$ cat src/rtl/pipe_hazard_ctrl_pkg.sv
// Shared definitions for the pipeline hazard controller: FSM encoding,
// the NOP instruction, and the register-dependency compare.
package pipe_hazard_ctrl_pkg;

  typedef enum logic [1:0] {
    RUN      = 2'd0,
    MEM_WAIT = 2'd1,
    ERR      = 2'd2
  } state_t;

  // addi x0, x0, 0
  localparam logic [31:0] NOP_INSN = 32'h0000_0013;

  // x0 is hard-wired to zero, so a load targeting it can never create a dependency.
  function automatic logic reg_match(input logic [4:0] rd,
                                     input logic [4:0] rs,
                                     input logic       use_rs);
    return use_rs && (rd != 5'd0) && (rd == rs);
  endfunction

endpackage

$ cat src/rtl/pipe_sat_counter.sv
// Saturating up-counter with synchronous clear, used for pipeline performance stats.
module pipe_sat_counter #(
  parameter int CNT_W = 16
) (
  input  logic             clk,
  input  logic             clear,
  input  logic             inc,
  output logic [CNT_W-1:0] count
);

  always_ff @(posedge clk) begin
    if (clear) begin
      count <= '0;
    end else if (inc && (count != {CNT_W{1'b1}})) begin
      count <= count + CNT_W'(1);
    end
  end

endmodule

$ cat src/rtl/pipe_hazard_ctrl.sv
// Pipe-register sequencer: load-use stalls, branch redirects, data-memory wait
// freezes with timeout, plus saturating stall/flush counters.
//
// state    | meaning
// RUN      | normal issue; stage rules apply unless a memory access starts waiting
// MEM_WAIT | data memory busy; whole pipe frozen until dmem_ready
// ERR      | memory wait exceeded MEM_TIMEOUT; permanent freeze until reset
module pipe_hazard_ctrl
  import pipe_hazard_ctrl_pkg::*;
#(
  parameter int MEM_TIMEOUT = 16,
  parameter int CNT_W       = 16
) (
  input  logic             clk,
  input  logic             rst,
  input  logic [4:0]       id_rs1_addr,
  input  logic [4:0]       id_rs2_addr,
  input  logic             id_use_rs1,
  input  logic             id_use_rs2,
  input  logic             ex_mem_read,
  input  logic [4:0]       ex_rd_addr,
  input  logic             ex_branch_taken,
  input  logic             mem_access,
  input  logic             dmem_ready,
  output logic             pc_write,
  output logic             if_id_write,
  output logic             if_id_flush,
  output logic             id_ex_write,
  output logic             id_ex_flush,
  output logic             ex_mem_write,
  output logic             mem_wb_bubble,
  output logic             mem_timeout_err,
  output logic [CNT_W-1:0] stall_cnt,
  output logic [CNT_W-1:0] flush_cnt
);

  localparam int WAIT_W = $clog2(MEM_TIMEOUT + 1);

  state_t            state;
  logic [WAIT_W-1:0] wait_cnt;
  logic              err;
  logic              freeze;
  logic              load_use;
  logic              stall_inc;
  logic              flush_inc;

  always_comb begin
    load_use = ex_mem_read &&
               (reg_match(ex_rd_addr, id_rs1_addr, id_use_rs1) ||
                reg_match(ex_rd_addr, id_rs2_addr, id_use_rs2));

    case (state)
      RUN:      freeze = mem_access && !dmem_ready;
      MEM_WAIT: freeze = !dmem_ready;
      default:  freeze = 1'b1;
    endcase
  end

  always_comb begin
    pc_write      = 1'b1;
    if_id_write   = 1'b1;
    if_id_flush   = 1'b0;
    id_ex_write   = 1'b1;
    id_ex_flush   = 1'b0;
    ex_mem_write  = 1'b1;
    mem_wb_bubble = 1'b0;

    if (!rst) begin
      pc_write      = 1'b0;
      if_id_write   = 1'b0;
      if_id_flush   = 1'b1;
      id_ex_write   = 1'b0;
      id_ex_flush   = 1'b1;
      ex_mem_write  = 1'b0;
      mem_wb_bubble = 1'b1;
    end else if (freeze) begin
      // A branch held in EX during a freeze is acted on only at release.
      pc_write      = 1'b0;
      if_id_write   = 1'b0;
      id_ex_write   = 1'b0;
      ex_mem_write  = 1'b0;
      mem_wb_bubble = 1'b1;
    end else if (ex_branch_taken) begin
      if_id_flush = 1'b1;
      id_ex_flush = 1'b1;
    end else if (load_use) begin
      pc_write    = 1'b0;
      if_id_write = 1'b0;
      id_ex_flush = 1'b1;
    end
  end

  assign stall_inc       = rst && !pc_write;
  assign flush_inc       = rst && !freeze && ex_branch_taken;
  assign mem_timeout_err = err;

  always_ff @(posedge clk) begin
    if (!rst) begin
      state    <= RUN;
      wait_cnt <= '0;
      err      <= 1'b0;
    end else begin
      case (state)
        RUN: begin
          if (mem_access && !dmem_ready) begin
            state    <= MEM_WAIT;
            wait_cnt <= WAIT_W'(1);
          end
        end
        MEM_WAIT: begin
          if (dmem_ready) begin
            state    <= RUN;
            wait_cnt <= '0;
          end else if (wait_cnt == WAIT_W'(MEM_TIMEOUT)) begin
            state <= ERR;
            err   <= 1'b1;
          end else begin
            wait_cnt <= wait_cnt + WAIT_W'(1);
          end
        end
        ERR:     state <= ERR;
        default: state <= RUN;
      endcase
    end
  end

  pipe_sat_counter #(.CNT_W(CNT_W)) u_stall_cnt (
    .clk   (clk),
    .clear (!rst),
    .inc   (stall_inc),
    .count (stall_cnt)
  );

  pipe_sat_counter #(.CNT_W(CNT_W)) u_flush_cnt (
    .clk   (clk),
    .clear (!rst),
    .inc   (flush_inc),
    .count (flush_cnt)
  );

endmodule

$ cat config.mk
export PLATFORM = ihp-sg13g2
export DESIGN_NAME = pipe_hazard_ctrl
export DESIGN_NICKNAME = d
export VERILOG_FILES = /design/src/rtl/pipe_hazard_ctrl_pkg.sv /design/src/rtl/pipe_sat_counter.sv /design/src/rtl/pipe_hazard_ctrl.sv
export SDC_FILE = /design/constraint.sdc
export NUM_CORES = 1
export LEC_CHECK = 0
export BUFFER_PORTS_ARGS = -buffer_cell sg13g2_buf_4
export CORE_MARGIN = 25
export CORE_UTILIZATION = 40
export DETAILED_ROUTE_END_ITERATION = 8
export GPL_ROUTABILITY_DRIVEN = 0
export PLACE_DENSITY_LB_ADDON = 0.3
export RECOVER_POWER = 50
export SYNTH_ARGS = -nofsm -noshare
export SYNTH_HDL_FRONTEND = slang
export SYNTH_HIERARCHICAL = 1
export SYNTH_SLANG_ARGS = --single-unit
$ cat constraint.sdc
create_clock -name clk -period 2.3 [get_ports clk]
set_clock_uncertainty 0.15 [all_clocks]
set_input_delay 0.345 -clock clk [delete_from_list [all_inputs] [get_ports clk]]
set_output_delay 0.345 -clock clk [all_outputs]
set_load 0.02 [all_outputs]
==> results of run 1 <==
[metal layers]
layer   vias up  part of all wire  GRT usage
Metal3       44              0.36     0.0718
Metal1     1188                 -          -
Metal4        4             0.018          0
Metal5        -           0.00044          0
Metal2     1004              0.62      0.157
[registers in the layout (all words and copies together) (netlist names)]
signal             count
u_stall_cnt/count     16
mem_timeout_err        1
state                  2
wait_cnt               5
u_flush_cnt/count     16
[layout by cell type (no fill, tap or decap), types with 4 or more instances in the layout]
master	netlist	layout
dfrbpq_1	40	40
tiehi	3	40
buf_4	0	38
buf_1	4	38
a21oi_1	32	32
o21ai_1	29	29
inv_1	20	20
nor2_1	20	20
nand3_1	15	15
nand4_1	12	12
nor2b_1	11	11
and2_1	10	10
xor2_1	8	8
nand2_1	8	8
nor4_1	6	7
mux2_1	7	7
and4_1	6	6
nor3_1	5	5
or4_1	4	4
nor3_2	4	4
and3_1	4	4
[how the worst max path moves through the flow]
stage | from | endpoint | slack (ps) | depth (start not counted)
6_report | ex_rd_addr[1] | u_stall_cnt/count[9] | 380 | 10
5_1_grt | state[0] | u_stall_cnt/count[9] | 170 | 9
4_1_cts | state[0] | u_stall_cnt/count[9] | 370 | 9
3_5_place_dp | ex_rd_addr[1] | u_stall_cnt/count[9] | 180 | 10
3_3_place_gp | ex_rd_addr[0] | u_stall_cnt/count[9] | 200 | 10
2_1_floorplan | mem_access | u_stall_cnt/count[11] | 480 | 9
[area by class of cell]
class,instances,share of cell area
flip-flops and latches,40,0.368
clock buffers,9,0.0245
inverters,20,0.0205
tie cells,40,0.0546
repair buffers,67,0.131
multi-input cells,205,0.401
[kinds of logic after synthesis]
kind of cell / synth area share
flops: 0.459
buf+inv: 0.0323
mux: 0.0298
simple gates: 0.292
xor+xnor: 0.0340
other cells: 0.00510
compound gates: 0.148
[metrics by stage]
stage / instances / instance area, µm² / util / setup slack [ps]
finish: 381 / 5320 / 0.527 / 384
global route: 381 / 5320 / 0.527 / 172
CTS: 381 / 5570 / 0.552 / 372
detailed placement: 372 / 5440 / 0.539 / 180
global placement: 372 / 5440 / 0.539 / 202
floorplan: 309 / 4540 / - / 480
[power groups by stage]
stage	registers [mW]	clock network (mW)	logic, mW
2_1_floorplan	0.964	0	0.0447
3_3_place_gp	0.964	0	0.0924
3_5_place_dp	0.964	0	0.0940
4_1_cts	0.952	0.309	0.0944
5_1_grt	0.952	0.336	0.102
6_report	0.952	0.294	0.0926
[worst max-delay path: cells and delay by family]
| kind | cells | cell delay (ps) |
|---|---|---|
| xor+xnor | 1 | 110 |
| mux | 1 | 160 |
| compound gates | 2 | 340 |
| buf+inv | 1 | 70 |
| simple gates | 5 | 850 |
==> results.md, run 1 <==
- P_leak: between 300 and 400 nW
- Io pins: 63
- Hold path startpoint: mem_timeout_err
- Actual slew at the worst max-slew pin: between 300 and 400 ps
- # Post-CTS Setup Buffers: 0
- Worst skew pair latency: between 200 and 250 ps
- CP startpoint kind: input port
- Multi-input gate area: 2140 µm²
- Clock buffer count from CTS: 9
- Register area share after synthesis: 0.459
- RR Endpoint: u_stall_cnt/count[9]
- # DRC: 0
- Status: completed
- R2r setup slk: about 390 ps
- Initial antenna violation count: 0
- Peak supply drop: 0.00213 V
- Primary FF master, synth: dfrbpq_1
- R2R depth: 9
- CTS tree: built
- DR WL Metal3: between 3 and 4 mm
- Critical Path AT: 1870 ps
- Metal4 Routed Length: 164 µm
- IO buf count: 62
- Final nets: about 400
- Die height: approximately 150 µm
- Initial DRC count: approximately 190
- Sequential cell area: 1960 µm²
- YS warnings: 5
- Netlist cell types: 32
- Total power: 1.34 mW
- Comb pwr share: 0.069
- Sw frac: 0.154
- Hold Path Class: flop to flop
- TritonRoute pass-1 iters: 5
- PostCTS Resize Cnt: 0
- Tap cells: 0
- Clock Path Buffers: 2
- Hold EP: mem_timeout_err
- Worst path cell trace: buf_4 > xor2_1 > nor4_1 > a22oi_1 > or2_1 > a21oi_1 > nand2_1 > nor3_2 > nand3b_1 > mux2_1
- DP HPWL: approximately 7.4 mm
- RSZ-0062 raised after global routing: false
- Commonest cells in the netlist: 40 x dfrbpq_1, 32 x a21oi_1, 29 x o21ai_1
- Internal power: 1.13 mW
- Vias per cell: between 5 and 6
- Share of cells above drive strength 1: 0.129
- Core box area: 10100 µm²
- Max Fclk: between 500 and 600 MHz
- Antenna-violating nets left: 0
- Clk sink count: 40
- Fill count: about 590
- Share of the synthesized area in the top cell type: 0.459
- Top cells by area, synth: dfrbpq_1 46%, a21oi_1 6.8%, o21ai_1 6.2%, nor2_1 3.4%, nand3_1 3.2%
- Area growth from synthesis to layout: 24.7%
- Post-Synthesis Cells: 272
- Setup TNS: 0 ps
- Biggest area consumer among synthesized cells: dfrbpq_1
- Most frequent cell after synthesis: dfrbpq_1
- Reg2reg start: state[0]
- Hold buffers post-CTS: 0
- Max-Cap Viols: 0
- Vias in the first global route: between 2000 and 2500
- Slew margin rel.: 0.849
- CP max FO: 5
- Max-slew violations: 0
- Slowest cell on the critical path: a21oi_1
- Tmin final: ~1900 ps
- Drt total wl: approximately 9 mm
- Cell Rows: 26
- P_sw: around 0.21 mW
- Total GRT Usage: 0.0547
- Die area: about 23000 µm²
- Fin. Hold Viols: 0
- Starting density of the core: 0.423
- DR vias: 2240
- Wire per inst: approximately 24 µm
- Hold_ws: about 130 ps
- Largest net degree at the start of global routing: 9
- First-pass GRT wire length: 14.6 mm
- Final setup vio count: 0
- Final cycle utilization of the critical path: 0.833
- CP max stage delay: between 200 and 250 ps
- Worst-path clk slew: about 40 ps
- Classification of the worst setup path: input port to flop
- Hold path depth: 2
- Clk Tree Root Cell: buf_4
- Wl on Metal2: 5.59 mm
- CP endpoint kind: flop
- Synth Register Bits: 40
- Cell Area, Synth: between 4000 and 5000 µm²
- Pins over their fanout limit: 0
- Global route overflow: 0
- Max H-tree Level: 3
- Power Density: 252 nW/µm²
- Clock share of power: 0.220
- Die Wd: between 150 and 200 µm
- Antenna cells: 0
- Flop pwr share: 0.711
- WP data required: between 2000 and 2500 ps
- Mapped Avg Cell Area: 15.7 µm²
Note: power is estimated with default switching activity, not from simulation.
==> run 2: changes to the inputs <==
==> constraint.sdc (replaced) <==
create_clock -name clk -period 1.9 [get_ports clk]
set_clock_uncertainty 0.15 [all_clocks]
set_input_delay 0.285 -clock clk [delete_from_list [all_inputs] [get_ports clk]]
set_output_delay 0.285 -clock clk [all_outputs]
set_load 0.02 [all_outputs]
==> run 2 against run 1 <==
  * Global-route usage is 0.17 points lower
  * Clock-buffer cell count unchanged
  * Wire length shrank 1.8%
  * Hold slack barely moved
  * Sequential share of layout area decreased by 0.39 points
==> results.md, run 2 (synthesis gave the netlist of run 1 again) <==
- Status: completed
- # DRC: 0
- Hold Path Class: flop to flop
- Sequential cell area: between 1500 and 2000 µm²
- Slew margin rel.: 0.853
- Wire per inst: 22.9 µm
- Die Wd: around 150 µm
- Metal4 Routed Length: between 150 and 200 µm
- Vias per cell: between 5 and 6
- Total GRT Usage: 0.0530
- Tap cells: 0
- Starting density of the core: 0.423
- Max-slew violations: 0
- Drt total wl: about 9 mm
- Initial antenna violation count: 0
- Worst skew pair latency: 220 ps
- Final cycle utilization of the critical path: 0.908
- Largest net degree at the start of global routing: 9
- DP HPWL: slightly above 7 mm
- First-pass GRT wire length: between 10 and 15 mm
- Pins over their fanout limit: 0
- Most common cell after layout, fill and taps aside: buf_1
- Top Registers: u_flush_cnt/count: 16 flops, u_stall_cnt/count: 16 flops, wait_cnt: 5 flops
- Antenna cells: 0
- Final setup vio count: 0
- Core box area: 10100 µm²
- TritonRoute pass-1 iters: 4
- Hold buffers post-CTS: 0
- Fill count: approximately 610
- Worst-path clk slew: ~40 ps
- Cell Rows: 26
- CP endpoint kind: flop
- CP max FO: 6
- Classification of the worst setup path: flop to flop
- Multi-input gate area: between 2000 and 2500 µm²
- Tmin final: around 1700 ps
- Initial DRC count: between 150 and 200
- Clk sink count: 40
- Final std cells w/o fill: approximately 390
- Clock buffer count from CTS: 9
- Area growth from synthesis to layout: 26.0%
- Most frequent cells in the layout: 45 x buf_1, 40 x dfrbpq_1, 40 x tiehi
- Final nets: just over 400
- Max Fclk: around 580 MHz
- Inst Count DP: around 380
- Antenna-violating nets left: 0
- Critical Path AT: roughly 1700 ps
- Clk Tree Root Cell: buf_4
- Io pins: 63
- WP data required: approximately 1900 ps
- DR vias: approximately 2200
- DR WL Metal3: ~3.3 mm
- Global route overflow: 0
- Total power: 1.62 mW
- Max-Cap Viols: 0
- Fin. Hold Viols: 0
- IO buf count: just over 60
- Wl on Metal2: between 5 and 6 mm
- Die area: between 20000 and 25000 µm²
- Peak supply drop: around 0.0028 V
- Max H-tree Level: 3
- Die height: ~150 µm
- CP startpoint kind: flop
- Actual slew at the worst max-slew pin: ~370 ps
- P_leak: approximately 310 nW
- RSZ-0062 raised after global routing: false
- Clock Path Buffers: 2
- Vias in the first global route: about 2200
- Power Density: roughly 300 nW/µm²
- CTS tree: built
- Share of cells above drive strength 1: 0.129
==> run 2: cell types whose count changed in the layout (fill, tap and decap cells not counted), sizes merged <==
| cell | before | now |
|---|---|---|
| buf | 76 | 83 |
==> run 2: worst max-delay path, stage by stage, from the launching register on <==
cell and delay, ps:
dfrbpq_1 250, nor2_1 80, o21ai_1 150, or2_1 150, inv_1 90, a21oi_2 120, and4_1 240, nand4_1 170
nor4_1 160, nor3_1 70
==> run 2: timing repair <==
| item | CTS | global route |
|---|---|---|
| setup buffers | 0 | 1 |
| setup endpoints to repair | 0 | 12 |
| endpoints found under the hold margin | 0 | 0 |
| resized for setup | 0 | 1 |
==> run 2: layout make-up <==
type / count / share of cell area
repair buffers: 74 / 0.139
clock buffers: 9 / 0.0243
flip-flops and latches: 40 / 0.364
tie cells: 40 / 0.0540
multi-input cells: 205 / 0.398
inverters: 20 / 0.0202
==> run 2: worst paths after layout <==
check	from	endpoint	slack, ps	depth (start not counted)
min	mem_timeout_err	mem_timeout_err	130	2
max reg2reg	state[0]	u_stall_cnt/count[7]	170	9
min reg2reg	mem_timeout_err	mem_timeout_err	130	2
max	state[0]	u_stall_cnt/count[7]	170	9
==> run 2: power breakdown <==
part	internal, mW	switching [mW]
Sequential	1.14	0.00754
Clock	0.174	0.183
Combinational	0.0528	0.0605
Total	1.37	0.252
==> run 2: layer usage <==
layer   vias to the layer above  global-route usage  share of wire
Metal5                        -                   0              0
Metal3                       40              0.0710           0.38
Metal4                        0                   0          0.018
Metal2                      993               0.150           0.61
Metal1                     1204                   -              -
==> run 2: metrics by stage <==
| step | setup slack (ps) | hold WS, ps | utilization | cell area (µm²) | TNS (ps) |
|---|---|---|---|---|---|
| 5_1_grt | 10.6 | 126 | 0.533 | 5380 | 0 |
| 6_report | 174 | 133 | 0.533 | 5380 | 0 |
| 3_3_place_gp | -46.7 | 127 | 0.543 | 5490 | -206 |
| 3_5_place_dp | -63.4 | 129 | 0.543 | 5490 | -315 |
| 2_1_floorplan | 140 | 145 | - | 4540 | 0 |
| 4_1_cts | 58.2 | 122 | 0.556 | 5620 | 0 |
